### config.mk
export PLATFORM = ihp-sg13g2
export DESIGN_NAME = load_store_unit
export DESIGN_NICKNAME = d
export VERILOG_FILES = /design/src/rtl/rv_pkg.sv /design/src/rtl/lsu_lane.sv /design/src/rtl/load_store_unit.sv
export SDC_FILE = /design/constraint.sdc
export NUM_CORES = 1
export LEC_CHECK = 0
export ABC_AREA = 1
export BUFFER_PORTS_ARGS = -buffer_cell sg13g2_buf_2
export CORE_ASPECT_RATIO = 1.1
export CORE_MARGIN = 24
export CORE_UTILIZATION = 35
export DETAILED_ROUTE_END_ITERATION = 10
export SYNTH_ARGS = -nofsm -noshare
export SYNTH_HDL_FRONTEND = slang
export SYNTH_SLANG_ARGS = --single-unit
### constraint.sdc
create_clock -name clk -period 1.9 [get_ports clk]
set_input_delay 0.285 -clock clk [delete_from_list [all_inputs] [get_ports clk]]
set_output_delay 0.285 -clock clk [all_outputs]
set_load 0.02 [all_outputs]
### src/rtl/rv_pkg.sv
// Shared RISC-V definitions for the memory pipeline: funct3 access encodings,
// MEM opcode fields and the load/store FSM state type.
package rv_pkg;

    localparam logic [2:0] F3_LB  = 3'b000;
    localparam logic [2:0] F3_LH  = 3'b001;
    localparam logic [2:0] F3_LW  = 3'b010;
    localparam logic [2:0] F3_LBU = 3'b100;
    localparam logic [2:0] F3_LHU = 3'b101;
    localparam logic [2:0] F3_SB  = 3'b000;
    localparam logic [2:0] F3_SH  = 3'b001;
    localparam logic [2:0] F3_SW  = 3'b010;

    // opcode[6:2] of MEM-class instructions is 0?000; bit 5 selects store.
    localparam logic [4:0] OPC_LOAD     = 5'b00000;
    localparam logic [4:0] OPC_STORE    = 5'b01000;
    localparam logic [4:0] OPC_MEM_MASK = 5'b10111;

    typedef enum logic [1:0] {
        ST_IDLE,
        ST_REQ,
        ST_RESP
    } lsu_state_e;

    function automatic logic is_mem_opcode(input logic [6:0] opcode);
        return (opcode[1:0] == 2'b11) && ((opcode[6:2] & OPC_MEM_MASK) == OPC_LOAD);
    endfunction

endpackage

### src/rtl/lsu_lane.sv
// Combinational byte-lane logic: legality/alignment checks, store steering
// and byte enables, load lane extraction with sign/zero extension.
module lsu_lane
    import rv_pkg::*;
(
    input  logic        is_store,
    input  logic [2:0]  funct3,
    input  logic [1:0]  offset,
    input  logic [31:0] store_data,
    input  logic [31:0] rdata,
    output logic [3:0]  be,
    output logic [31:0] wdata,
    output logic [31:0] load_data,
    output logic        misaligned,
    output logic        illegal
);

    logic [7:0]  byte_lane;
    logic [15:0] half_lane;

    always_comb begin
        illegal = 1'b1;
        if (is_store) begin
            case (funct3)
                F3_SB, F3_SH, F3_SW: illegal = 1'b0;
                default:             illegal = 1'b1;
            endcase
        end else begin
            case (funct3)
                F3_LB, F3_LH, F3_LW, F3_LBU, F3_LHU: illegal = 1'b0;
                default:                             illegal = 1'b1;
            endcase
        end

        // An illegal encoding has no meaningful size, so it never reports misalignment.
        misaligned = 1'b0;
        case (funct3[1:0])
            2'b01:   misaligned = offset[0];
            2'b10:   misaligned = |offset;
            default: misaligned = 1'b0;
        endcase
        if (illegal) misaligned = 1'b0;
    end

    always_comb begin
        be    = '1;
        wdata = store_data;
        case (funct3[1:0])
            2'b00: begin
                be    = 4'b0001 << offset;
                wdata = {4{store_data[7:0]}};
            end
            2'b01: begin
                be    = offset[1] ? 4'b1100 : 4'b0011;
                wdata = {2{store_data[15:0]}};
            end
            default: begin
                be    = '1;
                wdata = store_data;
            end
        endcase
    end

    always_comb begin
        byte_lane = rdata[7:0];
        case (offset)
            2'd0:    byte_lane = rdata[7:0];
            2'd1:    byte_lane = rdata[15:8];
            2'd2:    byte_lane = rdata[23:16];
            default: byte_lane = rdata[31:24];
        endcase
        half_lane = offset[1] ? rdata[31:16] : rdata[15:0];

        load_data = rdata;
        case (funct3)
            F3_LB:   load_data = {{24{byte_lane[7]}}, byte_lane};
            F3_LBU:  load_data = {24'b0, byte_lane};
            F3_LH:   load_data = {{16{half_lane[15]}}, half_lane};
            F3_LHU:  load_data = {16'b0, half_lane};
            default: load_data = rdata;
        endcase
    end

endmodule

### src/rtl/load_store_unit.sv
// Load/store unit: runs one MEM-class access over a valid/ready word bus,
// reporting illegal/misaligned requests without touching memory.
module load_store_unit
    import rv_pkg::*;
#(
    parameter int ADDR_W = 32
) (
    input  logic              clk,
    input  logic              rst,
    input  logic              start,
    input  logic              is_store,
    input  logic [2:0]        funct3,
    input  logic [ADDR_W-1:0] addr,
    input  logic [31:0]       store_data,
    output logic              busy,
    output logic              done,
    output logic [31:0]       load_data,
    output logic              misaligned,
    output logic              illegal,
    output logic              mem_valid,
    output logic              mem_we,
    output logic [ADDR_W-1:0] mem_addr,
    output logic [3:0]        mem_be,
    output logic [31:0]       mem_wdata,
    input  logic              mem_ready,
    input  logic [31:0]       mem_rdata
);

    lsu_state_e  state, state_n;

    logic        req_store;
    logic [2:0]  req_f3;
    logic [1:0]  req_off;

    logic        ln_store;
    logic [2:0]  ln_f3;
    logic [1:0]  ln_off;
    logic [3:0]  ln_be;
    logic [31:0] ln_wdata;
    logic [31:0] ln_load;
    logic        ln_misaligned;
    logic        ln_illegal;
    logic        ln_fault;

    // One lane instance serves both phases: live inputs while idle (checks and
    // steering), latched request afterwards (load extraction from mem_rdata).
    always_comb begin
        if (state == ST_IDLE) begin
            ln_store = is_store;
            ln_f3    = funct3;
            ln_off   = addr[1:0];
        end else begin
            ln_store = req_store;
            ln_f3    = req_f3;
            ln_off   = req_off;
        end
    end

    lsu_lane u_lane (
        .is_store   (ln_store),
        .funct3     (ln_f3),
        .offset     (ln_off),
        .store_data (store_data),
        .rdata      (mem_rdata),
        .be         (ln_be),
        .wdata      (ln_wdata),
        .load_data  (ln_load),
        .misaligned (ln_misaligned),
        .illegal    (ln_illegal)
    );

    assign ln_fault = ln_illegal | ln_misaligned;

    always_ff @(posedge clk) begin
        if (rst) state <= ST_IDLE;
        else     state <= state_n;
    end

    always_comb begin
        state_n = state;
        case (state)
            ST_IDLE: if (start) state_n = ln_fault ? ST_RESP : ST_REQ;
            ST_REQ:  if (mem_ready) state_n = ST_RESP;
            ST_RESP: state_n = ST_IDLE;
            default: state_n = ST_IDLE;
        endcase
    end

    assign busy      = (state != ST_IDLE);
    assign done      = (state == ST_RESP);
    assign mem_valid = (state == ST_REQ);
    assign mem_we    = (state == ST_REQ) && req_store;

    always_ff @(posedge clk) begin
        if (rst) begin
            req_store  <= 1'b0;
            req_f3     <= '0;
            req_off    <= '0;
            mem_addr   <= '0;
            mem_be     <= '0;
            mem_wdata  <= '0;
            load_data  <= '0;
            misaligned <= 1'b0;
            illegal    <= 1'b0;
        end else begin
            case (state)
                ST_IDLE: begin
                    if (start) begin
                        req_store  <= is_store;
                        req_f3     <= funct3;
                        req_off    <= addr[1:0];
                        mem_addr   <= {addr[ADDR_W-1:2], 2'b00};
                        mem_be     <= is_store ? ln_be : 4'b1111;
                        mem_wdata  <= is_store ? ln_wdata : '0;
                        misaligned <= ln_misaligned;
                        illegal    <= ln_illegal;
                        if (ln_fault) load_data <= '0;
                    end
                end
                ST_REQ: begin
                    if (mem_ready) load_data <= req_store ? '0 : ln_load;
                end
                default: ;
            endcase
        end
    end

endmodule

==> results of run 1 <==
[worst max-delay path: cells and delay by family (launching register included)]
family	cells	cell delay [ns]
simple gates	7	0.63
buf+inv	4	0.56
flops	1	0.21
compound gates	3	0.21
[flip-flops by register name, summed over array words and instances (netlist names)]
| register | cells |
|---|---|
| state | 2 |
| mem_addr | 30 |
| mem_wdata | 32 |
| load_data | 32 |
| req_store | 1 |
| misaligned | 1 |
| req_f3 | 3 |
| mem_be | 4 |
| illegal | 1 |
| req_off | 2 |
[worst max path at each step]
stage | endpoint | slack, ns | cells after the start
floorplan | load_data[19] | 0.53 | 13
global placement | load_data[4] | 0.15 | 11
detailed placement | load_data[25] | 0.13 | 11
CTS | load_data[2] | 0.12 | 11
global route | load_data[2] | 0.0004 | 13
finish | load_data[2] | 0.16 | 14
[through the flow]
stage          area, um2  total power, mW
6_report           13900             8.77
5_1_grt            13900             9.28
4_1_cts            13900             8.76
3_5_place_dp       13100             6.81
3_3_place_gp       13100             6.78
2_1_floorplan      11200             5.93
[power breakdown]
group | internal [mW] | switching (mW)
sequential | 3.62 | 0.126
combinational | 1.02 | 2.08
clock | 1.27 | 0.659
[per-layer routing]
metal / vias to the layer above / global-route usage (%) / wire, um
Metal1: 2965 / - / -
Metal2: 2504 / 19.4 / 14700
Metal3: 128 / 12.5 / 12900
Metal4: 2 / 0 / 852
Metal5: - / 0 / 1
[kinds of logic after synthesis]
| group | count (synthesis) | synth area share, % |
|---|---|---|
| and+or+nand+nor | 287 | 22.7 |
| buffers and inverters | 106 | 7.96 |
| other | 2 | 0.139 |
| DFF | 108 | 50.8 |
| AOI/OAI and AO/OA | 191 | 18.5 |
[cells in the mapped netlist]
master and n:
nor3_1 3, a21oi_1 85, a21oi_2 21, tielo 1, nand2_1 156, nand2b_1 9, buf_1 34, nor2_1 23
inv_2 5, nand2b_2 1, dfrbpq_1 108, tiehi 1, buf_8 7, nand3_1 35, buf_4 2, inv_4 2
nand2_2 37, o21ai_1 50, a21o_1 8, nor2b_1 17, buf_2 7, inv_1 49, nor2_2 6, a22oi_1 27
[final cells by class]
class                   count  share of cell area (%)
flip-flops and latches    108                    38.0
clock inverters             4                   0.156
inverters                  56                    2.33
clock buffers              17                    5.38
repair buffers            283                    17.5
multi-input cells         478                    30.8
tie cells                 110                    5.74
[timing repair]
action,CTS,global route
hold buffers,0,0
gates resized for setup,0,2
setup buffers,0,7
endpoints found under the setup margin,0,33
==> results.ini, run 1 <==
[timing]
hold_viol = 0
setup_tns_ns = 0
worstMarginPinSlew_ns = 0.403
finalCritPeriodShare_pct = 91.7
setup_slack_ns = 0.158
drv_fanout = 1
timing.fmax_ghz = 0.574
max_slew_margin_pct = 83.9
grt_setup_unrepaired = no
period_minus_slack_ns = 1.74
skew_ns = 0.00337
setup_violations = 0
hold-worst-slack_ns = 0.150
slew_violations = 0

[worst_setup_path]
timing.rr.start = state[1]
reg2reg_depth = 14
startpoint = state[1]
crit_fanout = 7
cpMostUsedCell = nand2_2
ff2ff_setup_slack_ns = 0.16
worst_setup_path_end_kind = register
crit_required_ns = 2.07
cp_slowest_stage_delay_ns = 0.25
worstPathCellList = nor2_2, buf_2, nand2_1, o21ai_1, buf_1, nand2_2, inv_4, a22oi_1, nand2_2, nand2_2, nor2_2, buf_1, nand2_2, a21oi_2
critPathArrivalTime_ns = 1.91
r2r_end = load_data[2]
slowest_stage = buf_1
setup.worst_path.start_class = register
path_class = reg2reg

[min_path]
hold_depth = 3
holdPathEnd = mem_addr[25]
hold_path.startpoint = addr[25]
holdCritPathClass = in2reg

[drt]
drc = 0
firstDrtPassIters = 4
vias = 5599
totalWireLength_um = 28500
postRouteAntennaNets = 0
routed_via_density = 5.30
wl_per_cell_um = 27.0
drt_iter0_drc = 321

[global_route]
grt-ovfl-total = 0
grt_pass1_wl_um = 41300
grt_max_degree = 17
antenna_found_initial = 0
first_global_vias = 5674
grt_use_total_pct = 7.77

[clocking]
numCtsBuffers = 17
clk_path_buf_depth = 2
htree_levels = 4
clkSinkCount = 108
worstSkewPairLatency_ns = 0.30
cts.root.buffer_cell = buf_8
clk_pin_slew_worst_paths_ns = 0.03
cts_tree = built

[cells_and_area]
stdcell_count = 1056
drive_above_1_share_pct = 28.8
nets = 1158
area_delta_synth_final_pct = 33.5
fillers = 1784
multiInputGateArea_um2 = 4290
post-route-util_pct = 47.7
regArea_um2 = 5290
diodes = 0
final_cell_mix = buf_2 (214), nand2_1 (156), dfrbpq_1 (108), tiehi (108), a21oi_1 (85)
layout_commonest_cell = buf_2

[synthesis]
synth_top_area_cell = dfrbpq_1
synthCells = 694
synth_area_um2 = 10400
ys_seq_area_share_pct = 50.8
ys_ff_latch = 108
ys_top_cells_by_area = dfrbpq_1 (51%), nand2_1 (11%), a21oi_1 (7.4%)
synth-warning-count = 1
synth.avg_cell_area_um2 = 15.0
yosys.area.top_type_share_pct = 50.8
ys_types = 24

[floorplanning]
die_y_um = 229
ios = 210
die_area_um2 = 48700
rows = 47
core_area_um2 = 29200
start_util_pct = 35.7
die_w_um = 213
nWellTaps = 0

[place]
placed_cells = 1028
gp_congestion = 0.589
hpwl_um = 23900
dp_slack_ns = 0.133
port_buffers = 207

[status]
status = finished, violations left
failed_checks = max-fanout violations

[pwr]
ir_drop_v = 0.0130
powerDensity_nw_per_um2 = 630
static-leakage-power_nw = 1020

[flow_run]
drv_cap = 0

Power figures use the tool's default switching activity.
==> inputs of run 2 (changes only) <==
--- a/config.mk
+++ b/config.mk
@@ -10,6 +10,7 @@
 export CORE_ASPECT_RATIO = 1.1
 export CORE_MARGIN = 24
 export CORE_UTILIZATION = 35
+export CTS_BUF_LIST = sg13g2_buf_2 sg13g2_buf_4 sg13g2_buf_8
 export DETAILED_ROUTE_END_ITERATION = 10
 export SYNTH_ARGS = -nofsm -noshare
 export SYNTH_HDL_FRONTEND = slang
==> results.ini, run 2 (same netlist as run 1, synthesis figures left out) <==
[timing]
max_slew_margin_pct = 83.7
timing.fmax_ghz = 0.574
hold_viol = 0
finalCritPeriodShare_pct = 91.6
drv_fanout = 1
worstMarginPinSlew_ns = 0.408
skew_ns = 0.00402
setup_violations = 0
slew_violations = 0
setup_slack_ns = 0.159
period_minus_slack_ns = 1.74

[status]
status = finished, violations left
failed_checks = max-fanout violations

[cells_and_area]
area_delta_synth_final_pct = 30.2
diodes = 0
final_area_um2 = 13600
nets = 1158
reg.largest.list = load_data (32), mem_wdata (32), mem_addr (30)
drive_above_1_share_pct = 28.7
layout_commonest_cell = buf_2
final_cell_mix = buf_2 (213), nand2_1 (156), dfrbpq_1 (108), tiehi (108), a21oi_1 (85)

[drt]
totalWireLength_um = 28600
drt_iter0_drc = 300
vias = 5606
firstDrtPassIters = 5
postRouteAntennaNets = 0
routed_via_density = 5.31
wl_per_cell_um = 27.0
drc = 0

[floorplanning]
die_area_um2 = 48700
die_w_um = 213
core_area_um2 = 29200
rows = 47
ios = 210
nWellTaps = 0
die_y_um = 229
start_util_pct = 35.7

[global_route]
grt_max_degree = 17
grt_pass1_wl_um = 41400
grt-ovfl-total = 0
first_global_vias = 5671
grt_use_total_pct = 7.80
antenna_found_initial = 0

[clocking]
cts.root.buffer_cell = buf_8
postCtsHoldBufs = 0
htree_levels = 4
worstSkewPairLatency_ns = 0.24
clk_path_buf_depth = 2
numCtsBuffers = 17
clk_pin_slew_worst_paths_ns = 0.03
clkSinkCount = 108
cts_tree = built

[worst_setup_path]
slowest_stage = buf_1
critPathBufInv = 4
worstPathCellList = nor2_2, buf_2, nand2_1, o21ai_1, buf_1, nand2_2, inv_4, a22oi_1, nand2_2, nand2_2, nor2_2, buf_1, nand2_2, a21oi_2
crit_required_ns = 2.01
setup.worst_path.start_class = register
crit_family = simple AND/OR/NAND/NOR gates
cpMostUsedCell = nand2_2
cp_slowest_stage_delay_ns = 0.25
worst_setup_path_end_kind = register
critPathArrivalTime_ns = 1.85
crit_fanout = 7
path_class = reg2reg

[place]
place_area_um2 = 13100
port_buffers = 207
gp_congestion = 0.589
dp_slack_ns = 0.133
hpwl_um = 23900

[pwr]
powerDensity_nw_per_um2 = 593
static-leakage-power_nw = 1030
ir_drop_v = 0.0129

[flow_run]
drv_cap = 0

[min_path]
holdCritPathClass = in2reg

[run 2: path summary, 6_finish.rpt]
| kind | startpoint | to | slack (ns) | cells after the start |
|---|---|---|---|---|
| worst min register to register | req_f3[1] | req_f3[1] | 0.30 | 2 |
| worst max-delay path | state[1] | load_data[2] | 0.16 | 14 |
| worst max register to register | state[1] | load_data[2] | 0.16 | 14 |
| worst min-delay path | addr[25] | mem_addr[25] | 0.21 | 3 |
[run 2: final cells by class]
class,count,area (um2)
Fill cell,1822,15600
Sequential cell,108,5290
Multi-Input combinational cell,478,4290
Timing Repair Buffer,283,2440
Tie cell,110,798
Clock buffer,17,401
Inverter,56,325
Clock inverter,4,21.8
[run 2: per-stage QoR]
step	cells	power, mW	hold slack [ns]	util [%]	TNS [ns]
finish	1056	8.05	0.210	46.5	0
global route	1056	8.55	0.168	46.5	-0.00397
floorplan	802	5.93	0.269	-	0
global placement	1028	6.78	0.285	44.9	0
CTS	1049	8.04	0.176	46.3	0
detailed placement	1028	6.81	0.287	44.9	0
[run 2: routing by layer]
| metal | routed length, um | GRT usage [%] | up-vias |
|---|---|---|---|
| Metal1 | - | - | 2967 |
| Metal2 | 14800 | 19.2 | 2524 |
| Metal3 | 13000 | 12.7 | 115 |
| Metal4 | 714 | 0 | 0 |
| Metal5 | 0 | 0 | - |
[run 2: power breakdown]
part / total [mW] / switching [mW] / internal, mW
Combinational: 3.09 / 2.08 / 1.01
Sequential: 3.74 / 0.127 / 3.61
Clock: 1.22 / 0.556 / 0.659
[run 2: tightest hold or removal path, delay by kind of cell]
kind	cells	cell delay, ns
compound gates	1	0.04
buf+inv	2	0.09
[run 2: timing repair]
action                     CTS  global route
hold endpoints to repair     0             0
setup endpoints to repair    0            34
resized for setup            0             2
setup buffers                0             7
==> inputs of run 3 (changes only) <==
--- a/config.mk
+++ b/config.mk
@@ -5,7 +5,6 @@
 export SDC_FILE = /design/constraint.sdc
 export NUM_CORES = 1
 export LEC_CHECK = 0
-export ABC_AREA = 1
 export BUFFER_PORTS_ARGS = -buffer_cell sg13g2_buf_2
 export CORE_ASPECT_RATIO = 1.1
 export CORE_MARGIN = 24
==> results.ini, run 3 <==
[min_path]
holdCritPathClass = in2reg

[synthesis]
synth_top_area_cell = dfrbpq_1
synth_xor_area_share_pct = 0
ys_top_cells_by_area = dfrbpq_1 (52%), mux2_1 (9.5%), nand2_1 (9.3%)
synthCells = 592
synth_comb_area_leader = simple AND/OR/NAND/NOR gates
ys_seq_area_share_pct = 52.5
synth.area.mux_share_pct = 10.1
synth.avg_cell_area_um2 = 17.0
yosys.area_share.simple_pct = 19.0
yosysMostFrequentCell = nand2_1
synth_compound_area_share_pct = 12.9
synth-warning-count = 1
ys_ff_latch = 108
yosys.area.top_type_share_pct = 52.5
synth_common_cells = nand2_1 (129), dfrbpq_1 (108), mux2_1 (53)
synth_area_um2 = 10100
synthFlopType = dfrbpq_1
ys_types = 30

[floorplanning]
nWellTaps = 0
core_area_um2 = 28100
rows = 46
die_w_um = 210
ios = 210
die_area_um2 = 47400
start_util_pct = 35.8
die_y_um = 226

[timing]
timing.fmax_ghz = 0.648
setup_tns_ns = 0
slew_violations = 0
setup_violations = 0
worstMarginPinSlew_ns = 0.390
hold_viol = 0
grt_setup_unrepaired = no
finalCritPeriodShare_pct = 81.2
period_minus_slack_ns = 1.54
skew_ns = 0.00552
drv_fanout = 1
max_slew_margin_pct = 84.4

[drt]
totalWireLength_um = 27300
drc = 0
wl_per_cell_um = 29.1
firstDrtPassIters = 4
drt_iter0_drc = 193
routed_via_density = 5.37
postRouteAntennaNets = 0
vias = 5034

[worst_setup_path]
worst_setup_path_end_kind = register
setup.worst_path.start_class = register
path_class = reg2reg
crit_fanout = 8
crit_required_ns = 2.02
critPathArrivalTime_ns = 1.66

[cells_and_area]
regArea_um2 = 5290
layout_commonest_cell = buf_2
final_area_um2 = 13200
drive_above_1_share_pct = 25.5
reg.largest.list = load_data (32), mem_wdata (32), mem_addr (30)
diodes = 0
multiInputGateArea_um2 = 4230
final_cell_mix = buf_2 (214), nand2_1 (129), dfrbpq_1 (108), tiehi (108), mux2_1 (53)
fillers = 1751
nets = 1039
stdcell_count = 937
area_delta_synth_final_pct = 30.6

[pwr]
static-leakage-power_nw = 988
powerDensity_nw_per_um2 = 397
ir_drop_v = 0.00772

[status]
status = finished, violations left
failed_checks = max-fanout violations

[place]
hpwl_um = 22800
gp_congestion = 0.572
placed_cells = 916
port_buffers = 207
place_area_um2 = 12700

[clocking]
cts_tree = built
cts_setup_buffers = 0
cts.root.buffer_cell = buf_8
numCtsBuffers = 17
clk_pin_slew_worst_paths_ns = 0.03
htree_levels = 4
worstSkewPairLatency_ns = 0.24
clkSinkCount = 108
postCtsHoldBufs = 0
ctsResizeCount = 0
clk_path_buf_depth = 2

[global_route]
first_global_vias = 5409
antenna_found_initial = 0
grt_pass1_wl_um = 39600
grt_max_degree = 17
grt-ovfl-total = 0
grt_use_total_pct = 7.56

[flow_run]
drv_cap = 0

-- run 3: changes by cell type after synthesis, sizes merged, moves of 5 or more --
cell	change
o21ai	-30
a221oi	+5
a21oi	-58
inv	-48
nor2b	-8
nand2	-64
mux2	+54
nand2b	-8
a21o	+10
a22oi	+8
and2	+31
nand3	-8
-- run 3: logic make-up after synthesis --
| logic type | after synthesis |
|---|---|
| buf+inv | 60 |
| mux | 55 |
| compound gates | 126 |
| other cells | 2 |
| simple gates | 241 |
| flops | 108 |
-- run 3: layer usage --
layer	wire (um)	up-vias	share of wire, %	track usage [%]
Metal2	14700	2281	54	18.6
Metal5	11	-	0.040	0
Metal4	392	2	1.4	0.0370
Metal3	12200	72	45	12.3
Metal1	-	2679	-	-
-- run 3: cell type report --
| type | count | share of cell area (%) |
|---|---|---|
| clock buffer | 17 | 3.05 |
| sequential | 108 | 40.2 |
| clock inverter | 4 | 0.165 |
| timing repair buffer | 268 | 18.0 |
| inverter | 8 | 0.372 |
| tie | 110 | 6.06 |
| multi-input combinational | 422 | 32.1 |
-- run 3: worst max-delay path, stage by stage (launching register included) --
cell and delay (ns):
dfrbpq_1 0.22, nor2_2 0.16, mux2_2 0.24, mux4_1 0.21
a22oi_1 0.17, buf_1 0.22, o21ai_1 0.09, a21o_1 0.13
-- run 3: path summary, 6_finish.rpt --
| check | start | end | slack, ns | cells after the start |
|---|---|---|---|---|
| min | addr[29] | mem_addr[29] | 0.22 | 3 |
| max reg2reg | state[0] | load_data[16] | 0.36 | 7 |
| min reg2reg | load_data[7] | load_data[7] | 0.29 | 2 |
| max | state[0] | load_data[16] | 0.36 | 7 |
-- run 3: where the power goes --
part           total [mW]  internal (mW)  switching (mW)
clock network        1.21          0.659           0.550
registers            3.25           3.21          0.0375
logic               0.764          0.329           0.435
total                5.22           4.20            1.02
-- run 3: through the flow --
step	utilization, %	worst slack [ns]	power, mW	hold slack (ns)
finish	46.8	0.357	5.22	0.217
global route	46.8	0.233	5.42	0.171
CTS	46.8	0.365	5.27	0.183
detailed placement	45.3	0.295	4.05	0.287
global placement	45.3	0.311	4.04	0.279
floorplan	-	0.565	3.77	0.277
